==> src/rtl/serial_frame_parity_ctrl_if.sv <==
`default_nettype none
// ============================================================================
//  Module   : serial_frame_parity_ctrl_if
//  Brief    : Bit-strobe / serial-line inputs and word-level result outputs
//             of the framed serial receive controller.
//  Revision : 1.0  initial release
// ============================================================================
interface serial_frame_parity_ctrl_if #(
    parameter int DATA_BITS = 8
);
    logic                 bit_en;
    logic                 serial_data;
    logic [DATA_BITS-1:0] data_out;
    logic                 data_valid;
    logic                 parity_err;
    logic                 frame_err;
    logic                 busy;
    logic                 parity_run;

    // Line-side driver: supplies the strobe and serial line, observes results
    modport master (
        output bit_en,
        output serial_data,
        input  data_out,
        input  data_valid,
        input  parity_err,
        input  frame_err,
        input  busy,
        input  parity_run
    );

    // Receive controller
    modport slave (
        input  bit_en,
        input  serial_data,
        output data_out,
        output data_valid,
        output parity_err,
        output frame_err,
        output busy,
        output parity_run
    );
endinterface
`default_nettype wire

==> src/rtl/serial_frame_parity_ctrl.sv <==
`default_nettype none
// ============================================================================
//  Module   : serial_frame_parity_ctrl
//  Brief    : Receive-side controller for a framed serial line:
//             start(0), DATA_BITS data bits LSB first, parity, stop(1).
//             Deserialises the word, checks parity and stop, and presents
//             the word plus error flags with a one-cycle valid pulse.
//  Revision : 1.0  initial release
// ============================================================================
module serial_frame_parity_ctrl #(
    parameter int DATA_BITS  = 8,
    parameter bit PARITY_ODD = 1'b0
) (
    input  wire logic                    clock,
    input  wire logic                    reset_n,
    serial_frame_parity_ctrl_if.slave    bus
);

    localparam int                 CNT_W    = $clog2(DATA_BITS + 1);
    localparam logic [CNT_W-1:0]   LAST_IDX = CNT_W'(DATA_BITS - 1);

    typedef enum logic [1:0] {
        S_IDLE   = 2'd0,
        S_DATA   = 2'd1,
        S_PARITY = 2'd2,
        S_STOP   = 2'd3
    } state_t;

    state_t                state_q,      state_d;
    logic [CNT_W-1:0]      cnt_q,        cnt_d;
    logic [DATA_BITS-1:0]  shift_q,      shift_d;
    logic                  acc_q,        acc_d;
    logic                  perr_q,       perr_d;
    logic [DATA_BITS-1:0]  data_out_q,   data_out_d;
    logic                  parity_err_q, parity_err_d;
    logic                  frame_err_q,  frame_err_d;
    logic                  valid_q,      valid_d;
    // Set after a low stop bit: a line stuck low must be seen high once
    // before another start bit is accepted, so a held break does not
    // spawn a string of bogus frames.
    logic                  wait_high_q,  wait_high_d;

    // Next-state and datapath updates; nothing advances without a bit strobe
    always_comb begin
        state_d      = state_q;
        cnt_d        = cnt_q;
        shift_d      = shift_q;
        acc_d        = acc_q;
        perr_d       = perr_q;
        data_out_d   = data_out_q;
        parity_err_d = parity_err_q;
        frame_err_d  = frame_err_q;
        valid_d      = 1'b0;
        wait_high_d  = wait_high_q;

        if (bus.bit_en) begin
            case (state_q)
                S_IDLE: begin
                    if (wait_high_q) begin
                        if (bus.serial_data) begin
                            wait_high_d = 1'b0;
                        end
                    end else if (!bus.serial_data) begin
                        state_d = S_DATA;
                        cnt_d   = '0;
                        acc_d   = 1'b0;
                    end
                end
                S_DATA: begin
                    for (int i = 0; i < DATA_BITS; i++) begin
                        if (cnt_q == CNT_W'(i)) begin
                            shift_d[i] = bus.serial_data;
                        end
                    end
                    acc_d = acc_q ^ bus.serial_data;
                    cnt_d = cnt_q + CNT_W'(1);
                    if (cnt_q == LAST_IDX) begin
                        state_d = S_PARITY;
                    end
                end
                S_PARITY: begin
                    perr_d  = acc_q ^ bus.serial_data ^ PARITY_ODD;
                    state_d = S_STOP;
                end
                S_STOP: begin
                    // Errors are reported, never used to suppress the update
                    data_out_d   = shift_q;
                    parity_err_d = perr_q;
                    frame_err_d  = ~bus.serial_data;
                    valid_d      = 1'b1;
                    wait_high_d  = ~bus.serial_data;
                    state_d      = S_IDLE;
                end
                default: begin
                    state_d = S_IDLE;
                end
            endcase
        end
    end

    // State register with synchronous active-low reset; a partial frame is dropped
    always_ff @(posedge clock) begin
        if (!reset_n) begin
            state_q      <= S_IDLE;
            cnt_q        <= '0;
            shift_q      <= '0;
            acc_q        <= 1'b0;
            perr_q       <= 1'b0;
            data_out_q   <= '0;
            parity_err_q <= 1'b0;
            frame_err_q  <= 1'b0;
            valid_q      <= 1'b0;
            wait_high_q  <= 1'b0;
        end else begin
            state_q      <= state_d;
            cnt_q        <= cnt_d;
            shift_q      <= shift_d;
            acc_q        <= acc_d;
            perr_q       <= perr_d;
            data_out_q   <= data_out_d;
            parity_err_q <= parity_err_d;
            frame_err_q  <= frame_err_d;
            valid_q      <= valid_d;
            wait_high_q  <= wait_high_d;
        end
    end

    assign bus.data_out   = data_out_q;
    assign bus.data_valid = valid_q;
    assign bus.parity_err = parity_err_q;
    assign bus.frame_err  = frame_err_q;
    assign bus.busy       = (state_q != S_IDLE);
    assign bus.parity_run = acc_q;

endmodule
`default_nettype wire
==> src/flat_wrapper.sv <==
// flat-port wrapper written by rule: the top's interface ports become plain ports
module serial_frame_parity_ctrl_flat 
#(
    parameter int DATA_BITS  = 8,
    parameter bit PARITY_ODD = 1'b0
)
  (clock, reset_n, bus_bit_en, bus_serial_data, bus_data_out, bus_data_valid, bus_parity_err, bus_frame_err, bus_busy, bus_parity_run);
  serial_frame_parity_ctrl_if #(.DATA_BITS(DATA_BITS)) bus_i ();
  input  wire logic clock;
  input  wire logic reset_n;
  input wire logic [$bits(bus_i.bit_en)-1:0] bus_bit_en;
  input wire logic [$bits(bus_i.serial_data)-1:0] bus_serial_data;
  output wire logic [$bits(bus_i.data_out)-1:0] bus_data_out;
  output wire logic [$bits(bus_i.data_valid)-1:0] bus_data_valid;
  output wire logic [$bits(bus_i.parity_err)-1:0] bus_parity_err;
  output wire logic [$bits(bus_i.frame_err)-1:0] bus_frame_err;
  output wire logic [$bits(bus_i.busy)-1:0] bus_busy;
  output wire logic [$bits(bus_i.parity_run)-1:0] bus_parity_run;
  assign bus_i.bit_en = bus_bit_en;
  assign bus_i.serial_data = bus_serial_data;
  assign bus_data_out = bus_i.data_out;
  assign bus_data_valid = bus_i.data_valid;
  assign bus_parity_err = bus_i.parity_err;
  assign bus_frame_err = bus_i.frame_err;
  assign bus_busy = bus_i.busy;
  assign bus_parity_run = bus_i.parity_run;
  serial_frame_parity_ctrl #(.DATA_BITS(DATA_BITS), .PARITY_ODD(PARITY_ODD)) u_core (.clock(clock), .reset_n(reset_n), .bus(bus_i));
endmodule
==> config.mk <==
export PLATFORM = asap7
export DESIGN_NAME = serial_frame_parity_ctrl_flat
export DESIGN_NICKNAME = d
export VERILOG_FILES = /design/src/rtl/serial_frame_parity_ctrl_if.sv /design/src/rtl/serial_frame_parity_ctrl.sv /design/src/flat_wrapper.sv
export SDC_FILE = /design/constraint.sdc
export NUM_CORES = 1
export LEC_CHECK = 0
export BUFFER_PORTS_ARGS = -buffer_cell BUFx2_ASAP7_75t_R
export CAP_MARGIN = 20
export CORE_ASPECT_RATIO = 0.6
export CORE_UTILIZATION = 40
export CORNER = TC
export CTS_CLUSTER_SIZE = 40
export DETAILED_ROUTE_END_ITERATION = 10
export SYNTH_ARGS = -nofsm -noshare
export SYNTH_HDL_FRONTEND = slang
export SYNTH_SLANG_ARGS = --single-unit
==> constraint.sdc <==
# times in ps, capacitances in fF
create_clock -name clock -period 416 [get_ports clock]
set_input_delay 41.6 -clock clock [delete_from_list [all_inputs] [get_ports clock]]
set_output_delay 41.6 -clock clock [all_outputs]
set_load 5 [all_outputs]
==> results of run 1 <==
[layout make-up]
class                      instances  area share [%]
inverter                          33           7.027
multi-input combinational         89           42.84
clock inverter                     1          0.3378
timing repair buffer              17           5.811
tap                               38           5.135
sequential                        28           37.84
clock buffer                       3           1.014
[kinds of logic (layout without fill, tap and decap cells)]
group | after synthesis | after routing | share of synthesized area (%)
buffers and inverters | 45 | 54 | 12.91
AND/OR/NAND/NOR | 53 | 53 | 25.24
flip-flops | 28 | 28 | 40.85
XOR/XNOR | 1 | 1 | 0.8023
AO/OA/AOI/OAI | 35 | 35 | 20.20
[worst paths after layout]
path / end / startpoint / depth (start not counted)
max: u_core.shift_q[6]$_SDFFE_PN0P_ / u_core.state_q[0]$_SDFFE_PN0P_ / 4
min reg2reg: u_core.bus.data_out[6]$_SDFFE_PN0P_ / u_core.bus.data_out[6]$_SDFFE_PN0P_ / 2
max reg2reg: u_core.shift_q[6]$_SDFFE_PN0P_ / u_core.state_q[0]$_SDFFE_PN0P_ / 4
min: u_core.bus.parity_run$_SDFFE_PN0P_ / bus_serial_data / 3
[power breakdown]
group | total (W) | internal, W | leakage (nW) | switching, W
combinational | 0.0000101 | 0.00000371 | 13.5 | 0.00000640
clock | 0.0000336 | 0.00000860 | 0.281 | 0.0000250
sequential | 0.0000819 | 0.0000800 | 6.14 | 0.00000189
[metal layers]
| metal | routed length [um] | part of all wire, % |
|---|---|---|
| M4 | 32 | 9.4 |
| M6 | 0 | 0 |
| M2 | 163 | 48 |
| M5 | 8 | 2.3 |
| M3 | 138 | 40 |
| M7 | 0 | 0 |
[worst reg2reg max path, stage delays in order (launching register included)]
cell and delay (ps):
DFFHQNx1 94, INVx1 48, AND3x1 58, AND5x1 49, OA211x2 27
[synth_stat cells (all sizes together)]
cell type,instances
BUF,12
OA21,5
AND4,2
OR5,3
AND5,7
OA211,24
NOR2,3
AO32,1
XOR2,1
AND3,6
AND2,2
OR4,6
AOI21,3
AOI211,1
OR3,8
NAND2,16
DFFHQN,28
AO21,1
INV,33
[sequential cells by signal, indices dropped and copies added (netlist names), 2 cells and up]
name and count:
u_core.bus.data_out 8, u_core.shift_q 8, u_core.cnt_q 4, u_core.state_q 2
[stage by stage]
| step | hold slack, ps | total power [W] |
|---|---|---|
| final | 29.75 | 0.0001256 |
| after global placement | 75.51 | 0.00009561 |
| after floorplan | 47.25 | 0.00009492 |
| after CTS | 28.75 | 0.0001261 |
| after global routing | 30.78 | 0.0001291 |
| after detailed placement | 75.38 | 0.00009566 |
==> flow_metrics.py, run 1 <==
metrics = {
    "status": {
        "outcome": "finished clean",
    },
    "sta": {
        "grt_setup_unrepaired": "no",
        "finClkSkew_ps": 5.173,
        "finalCriticalPeriod_ps": 286.6,
        "fin_ws_ps": 129.4,
        "fin_tns_setup_ps": 0,
        "slew_violations": 0,
        "tightest_slew_ps": 96.06,
        "fmax_ghz": 3.489,
        "min_period_over_period_pct": 68.90,
        "final-setup-viol-count": 0,
        "relSlewSlack_pct": 69.98,
        "hold_viol_final": 0,
    },
    "cells_and_area": {
        "area_growth_pct": 7.951,
        "antennaDiodeCount": 0,
        "multi_input_area_um2": 9.244,
        "seqCellArea_um2": 8.165,
        "finish.net_count": 176,
        "final_layout_size_suffix_gt1_share_pct": 32.75,
        "utilization_pct": 46.37,
        "stdcell_count": 209,
        "finalInstanceArea_um2": 21.58,
        "n_fill_cell": 237,
        "final_cell_mix": "INVx1, DFFHQNx1, OA211x2, BUFx2, NAND2x1",
        "mostFrequentLayoutCell": "INVx1",
    },
    "critical_path": {
        "cp_data_required_time_ps": 459,
        "ff2ff_setup_slack_ps": 129,
        "startpoint_type": "flip-flop",
        "endpoint_kind": "flip-flop",
        "worstPathCellList": "INVx1 > AND3x1 > AND5x1 > OA211x2",
        "critPathMaxFanout": 11,
        "critical_path.top_delay_family": "simple AND/OR/NAND/NOR gates",
        "path_class": "reg2reg",
        "cp.arrival_ps": 329,
        "crit_buf_inv": 1,
        "cp_slowest_cell": "DFFHQNx1",
        "cpPeakStageDelay_ps": 94,
    },
    "synth": {
        "syn_avg_cell_area_um2": 0.1234,
        "ys_seq_area_share_pct": 40.85,
        "yosysTopAreaCell": "DFFHQNx1",
        "synth-seq-cells": 28,
        "synth_top_cell_area_share_pct": 40.85,
        "synth_cell_types": 23,
        "yosys_warnings": 1,
        "synth_cells": 162,
        "synth_area_leaders": "DFFHQNx1, OA211x2, NAND2x1, INVx1, AND5x1",
        "synth.cell_area_um2": 19.99,
        "syn-num-nets": 166,
    },
    "floorplanning": {
        "die_h_um": 7.476,
        "die_area_um2": 83.18,
        "row_count": 19,
        "io_pins": 17,
        "die_width_um": 11.13,
        "core_area_um2": 46.54,
        "start_util_pct": 42.95,
    },
    "cts": {
        "cts_tree": "done",
        "cts.sinks": 28,
        "cts_buffers": 3,
        "cts_max_path_buffers": 2,
        "cts_root_buf": "BUFx2",
        "htreeDepth": 1,
        "clkTransAtPathRegs_ps": 51,
        "cts_setup_buffers": 0,
        "cts_resized": 0,
        "holdBufCountCts": 0,
        "clock_latency_ps": 53,
    },
    "power": {
        "leakagePower_nw": 19.96,
        "ir_drop_mv": 2.042,
        "powerDensity_nw_per_um2": 5822,
    },
    "routing": {
        "dr.pass1.iters": 3,
        "drtIter0Drc": 73,
        "finalWirelength_um": 342,
        "ant_nets": 0,
        "wl_per_cell_um": 1.636,
        "vias": 1411,
        "drc_errors": 0,
        "vias_per_cell": 6.751,
    },
    "placed_design": {
        "dp_cells": 205,
        "postPlaceCellArea_um2": 21.29,
        "dp_slack_ps": 134.7,
        "dp_hpwl_um": 232.3,
        "numPortBuffers": 16,
        "place_congestion": 0.5135,
    },
    "global_route": {
        "gr-max-usage-layer": "M2",
        "grt_first_pass_wirelength_um": 581,
        "grt.total_usage_pct": 5.239,
        "grt_util_m4_pct": 2.382,
        "grt_max_degree": 31,
        "m3_usage_pct": 8.558,
        "use_m2_pct": 13.98,
        "first_global_vias": 1275,
        "overflow": 0,
    },
    "flow_run": {
        "cap_violations": 0,
    },
    "hold_path": {
        "hold_class": "in2reg",
    },
}
Note: power is estimated with default switching activity, not from simulation.
==> run 2, diff against run 1 <==
- clock period: 416 -> 263 ps (I/O delays scaled with it)
==> flow_metrics.py, run 2 (synthesis results as in run 1) <==
metrics = {
    "placed_design": {
        "postPlaceCellArea_um2": 21.87,
        "dp_cells": 211,
        "place_congestion": 0.4846,
        "numPortBuffers": 16,
        "dp_hpwl_um": 246.5,
        "dp_slack_ps": 38.69,
    },
    "cells_and_area": {
        "final_cell_mix": "INVx1, DFFHQNx1, OA211x2, BUFx2, NAND2x1",
        "antennaDiodeCount": 0,
        "finish.net_count": 182,
        "stdcell_count": 215,
        "finalInstanceArea_um2": 22.16,
        "area_growth_pct": 10.87,
        "mostFrequentLayoutCell": "INVx1",
        "final_layout_size_suffix_gt1_share_pct": 35.03,
    },
    "sta": {
        "relSlewSlack_pct": 71.74,
        "tightest_slew_ps": 90.44,
        "final-setup-viol-count": 0,
        "min_period_over_period_pct": 88.26,
        "fin_tns_setup_ps": 0,
        "finClkSkew_ps": 5.299,
        "finalCriticalPeriod_ps": 232.1,
        "hold_viol_final": 0,
        "fin_ws_ps": 30.87,
        "slew_violations": 0,
        "fmax_ghz": 4.308,
        "grt_setup_unrepaired": "no",
    },
    "power": {
        "p_int_w": 0.0001473,
        "swShare_pct": 26.30,
        "powerDensity_nw_per_um2": 9017,
        "combinationalPowerShare_pct": 9.5,
        "p_clk_share_pct": 26.4,
        "ir_drop_mv": 3.470,
        "p_sw_w": 0.00005255,
        "seq_power_share_pct": 64.2,
        "fin_total_pwr_w": 0.0001998,
        "leakagePower_nw": 21.21,
    },
    "critical_path": {
        "endpoint_kind": "flip-flop",
        "reg2reg_depth": 5,
        "worstPathCellList": "INVx1 > BUFx3 > AND3x1 > BUFx6f > OA211x2",
        "r2r_end": "u_core.bus.data_out[5]$_SDFFE_PN0P_",
        "cp_data_required_time_ps": 305,
        "critPathMaxFanout": 21,
        "cp_slowest_cell": "DFFHQNx1",
        "startpoint_type": "flip-flop",
        "reg2reg_from": "u_core.state_q[0]$_SDFFE_PN0P_",
        "ff2ff_setup_slack_ps": 31,
        "path_class": "reg2reg",
        "cp.arrival_ps": 274,
        "cpPeakStageDelay_ps": 73,
    },
    "global_route": {
        "first_global_vias": 1330,
        "grt_first_pass_wirelength_um": 595,
        "overflow": 0,
        "grt_max_degree": 31,
        "grt.total_usage_pct": 5.332,
    },
    "cts": {
        "cts_max_path_buffers": 2,
        "cts_root_buf": "BUFx2",
        "cts_setup_buffers": 0,
        "holdBufCountCts": 0,
        "cts_resized": 0,
        "cts_buffers": 3,
        "cts_tree": "done",
        "cts.sinks": 28,
        "clock_latency_ps": 53,
        "htreeDepth": 1,
        "clkTransAtPathRegs_ps": 49,
    },
    "routing": {
        "drc_errors": 0,
        "finalWirelength_um": 345,
        "vias_per_cell": 6.712,
        "wl_per_cell_um": 1.605,
        "dr.pass1.iters": 3,
        "vias": 1443,
        "ant_nets": 0,
        "wl_m2_um": 150,
        "drtIter0Drc": 65,
        "wl_m4_um": 37,
        "wl_m3_um": 150,
    },
    "floorplanning": {
        "core_area_um2": 46.54,
        "row_count": 19,
        "die_width_um": 11.13,
        "start_util_pct": 42.95,
        "die_h_um": 7.476,
        "die_area_um2": 83.18,
        "io_pins": 17,
    },
    "hold_path": {
        "hold_start": "bus_serial_data",
        "min_to": "u_core.bus.parity_run$_SDFFE_PN0P_",
        "min_delay_path_depth": 3,
        "hold_class": "in2reg",
    },
    "status": {
        "outcome": "finished clean",
    },
    "flow_run": {
        "cap_violations": 0,
    },
}
run 2: cell types whose count changed in the layout (fill, tap and decap cells not counted):
| cell | previous run | this run |
|---|---|---|
| BUFx3 | 1 | 6 |
| BUFx6f | 0 | 1 |
run 2: worst max path at each step:
stage,start,end,depth (start not counted)
floorplan,u_core.cnt_q[1]$_SDFFE_PN0P_,u_core.shift_q[4]$_SDFFE_PN0P_,4
global placement,u_core.state_q[0]$_SDFFE_PN0P_,u_core.bus.data_out[0]$_SDFFE_PN0P_,6
detailed placement,u_core.state_q[0]$_SDFFE_PN0P_,u_core.bus.data_out[7]$_SDFFE_PN0P_,6
CTS,u_core.state_q[1]$_SDFFE_PN0P_,bus_busy,3
global route,u_core.state_q[0]$_SDFFE_PN0P_,bus_busy,3
finish,u_core.state_q[0]$_SDFFE_PN0P_,u_core.bus.data_out[5]$_SDFFE_PN0P_,5
run 2: metrics by stage:
| step | util, % | hold slack, ps |
|---|---|---|
| floorplan | - | 31.95 |
| global placement | 46.99 | 75.06 |
| detailed placement | 46.99 | 75.32 |
| CTS | 47.62 | 12.79 |
| global route | 47.62 | 14.00 |
| finish | 47.62 | 14.32 |
run 2: per-layer routing:
metal / global-route usage (%) / vias up / part of all wire (%)
M7: 0 / - / 0
M6: 0 / 0 / 0
M5: 0.9091 / 0 / 1.7
M4: 2.528 / 11 / 11
M3: 9.230 / 86 / 43
M2: 13.45 / 754 / 43
M1: - / 592 / -
run 2: worst max-delay path: cells and delay by family, from the launching register on:
family | cells | cell delay [ps]
compound gates | 1 | 34
simple gates | 1 | 33
buf+inv | 3 | 73
flops | 1 | 73
run 2: layout make-up:
type	count	area [um2]
Clock buffer	3	0.2187
Clock inverter	1	0.07290
Fill cell	260	24.38
Inverter	33	1.516
Multi-Input combinational cell	89	9.244
Sequential cell	28	8.165
Tap cell	38	1.108
Timing Repair Buffer	23	1.837
run 2: power by group through the flow:
stage                     Combinational (W)  Clock (W)  Sequential (W)
after floorplan                   0.0000166          0        0.000134
after global placement            0.0000187          0        0.000134
after detailed placement          0.0000188          0        0.000134
after CTS                         0.0000189  0.0000542        0.000128
after global routing              0.0000199  0.0000571        0.000128
final                             0.0000189  0.0000527        0.000128
==> run 3, diff against run 2 <==
- BUFFER_PORTS_ARGS: -buffer_cell BUFx2_ASAP7_75t_R -> -buffer_cell BUFx4_ASAP7_75t_R
==> flow_metrics.py, run 3 (synthesis results as in run 1) <==
metrics = {
    "critical_path": {
        "endpoint_kind": "output pin",
        "cp.arrival_ps": 206,
        "startpoint_type": "flip-flop",
        "path_class": "reg2out",
        "cp_data_required_time_ps": 237,
        "worstPathCellList": "BUFx3 > NAND2x1 > BUFx4",
        "critPathMaxFanout": 5,
        "cp_slowest_cell": "DFFHQNx1",
        "cpPeakStageDelay_ps": 74,
    },
    "sta": {
        "finClkSkew_ps": 4.340,
        "finalCriticalPeriod_ps": 231.9,
        "hold_viol_final": 0,
        "holdWs_ps": 12.32,
        "tightest_slew_ps": 94.17,
        "relSlewSlack_pct": 70.57,
        "min_period_over_period_pct": 88.19,
        "slew_violations": 0,
        "grt_setup_unrepaired": "no",
        "fin_tns_setup_ps": 0,
        "fmax_ghz": 4.311,
        "final-setup-viol-count": 0,
        "fin_ws_ps": 31.05,
    },
    "routing": {
        "dr.pass1.iters": 4,
        "wl_per_cell_um": 1.612,
        "vias_per_cell": 6.678,
        "drc_errors": 0,
        "wl_m3_um": 149,
        "ant_nets": 0,
        "finalWirelength_um": 345,
        "vias": 1429,
        "wl_m4_um": 30,
        "drtIter0Drc": 73,
        "wl_m2_um": 157,
    },
    "cells_and_area": {
        "stdcell_count": 214,
        "final_cell_mix": "INVx1, DFFHQNx1, OA211x2, NAND2x1, BUFx4",
        "n_fill_cell": 246,
        "finish.net_count": 181,
        "mostFrequentLayoutCell": "INVx1",
        "antennaDiodeCount": 0,
        "final_layout_size_suffix_gt1_share_pct": 34.66,
        "area_growth_pct": 12.77,
    },
    "cts": {
        "cts_setup_buffers": 0,
        "holdBufCountCts": 0,
        "cts_resized": 0,
        "cts_tree": "done",
        "cts_root_buf": "BUFx2",
        "cts.sinks": 28,
        "cts_buffers": 3,
        "htreeDepth": 1,
        "cts_max_path_buffers": 2,
        "clock_latency_ps": 53,
        "clkTransAtPathRegs_ps": 48,
    },
    "floorplanning": {
        "start_util_pct": 42.95,
        "die_width_um": 11.13,
        "die_area_um2": 83.18,
        "row_count": 19,
        "core_area_um2": 46.54,
        "die_h_um": 7.476,
        "io_pins": 17,
    },
    "global_route": {
        "overflow": 0,
        "grt_max_degree": 31,
        "grt_first_pass_wirelength_um": 577,
        "first_global_vias": 1282,
        "grt.total_usage_pct": 5.213,
    },
    "power": {
        "leakagePower_nw": 22.42,
        "powerDensity_nw_per_um2": 8915,
        "ir_drop_mv": 2.365,
    },
    "status": {
        "outcome": "finished clean",
    },
    "placed_design": {
        "dp_cells": 210,
        "place_congestion": 0.4820,
        "numPortBuffers": 16,
        "dp_hpwl_um": 243,
        "dp_slack_ps": 39.86,
    },
    "hold_path": {
        "hold_class": "in2reg",
    },
    "flow_run": {
        "cap_violations": 0,
    },
}
[run 3: cell count changes in the layout (fill, tap and decap cells not counted), sizes merged]
cell	change
BUF	-1
[run 3: final timing paths]
kind	startpoint	endpoint	slack, ps	cells past startpoint
max	u_core.state_q[1]$_SDFFE_PN0P_	bus_busy	31	3
min	reset_n	u_core.cnt_q[1]$_SDFFE_PN0P_	12	2
max reg2reg	u_core.state_q[0]$_SDFFE_PN0P_	u_core.shift_q[6]$_SDFFE_PN0P_	32	4
min reg2reg	u_core.wait_high_q$_SDFFE_PN0P_	u_core.wait_high_q$_SDFFE_PN0P_	74	2
[run 3: through the flow]
stage	cell area (um2)	util, %	power (W)
6_report	22.54	48.43	0.0002009
2_1_floorplan	19.99	-	0.0001501
3_3_place_gp	22.25	47.81	0.0001532
5_1_grt	22.54	48.43	0.0002065
4_1_cts	22.54	48.43	0.0002014
3_5_place_dp	22.25	47.81	0.0001533
[run 3: area by class of cell]
class	count	area, um2	share of cell area (%)
tap	38	1.108	4.916
clock inverter	1	0.07290	0.3234
timing repair buffer	22	2.216	9.832
inverter	33	1.516	6.727
sequential	28	8.165	36.22
clock buffer	3	0.2187	0.9702
multi-input combinational	89	9.244	41.01
[run 3: layer usage]
metal / global-route usage [%] / part of all wire (%)
M3: 8.782 / 43
M4: 2.431 / 8.7
M6: 0 / 0
M5: 0.9596 / 2.0
M7: 0 / 0
M2: 13.41 / 46
[run 3: report_power, final]
| part | switching (W) | leakage [nW] | internal [W] |
|---|---|---|---|
| combinational | 0.0000114 | 16.0 | 0.00000761 |
| clock | 0.0000398 | 0.281 | 0.0000136 |
| sequential | 0.00000205 | 6.14 | 0.000127 |
[run 3: worst max-delay path, delay by kind of cell, from the launching register on]
family | cells | cell delay [ps]
flops | 1 | 74
buf+inv | 2 | 63
simple gates | 1 | 14
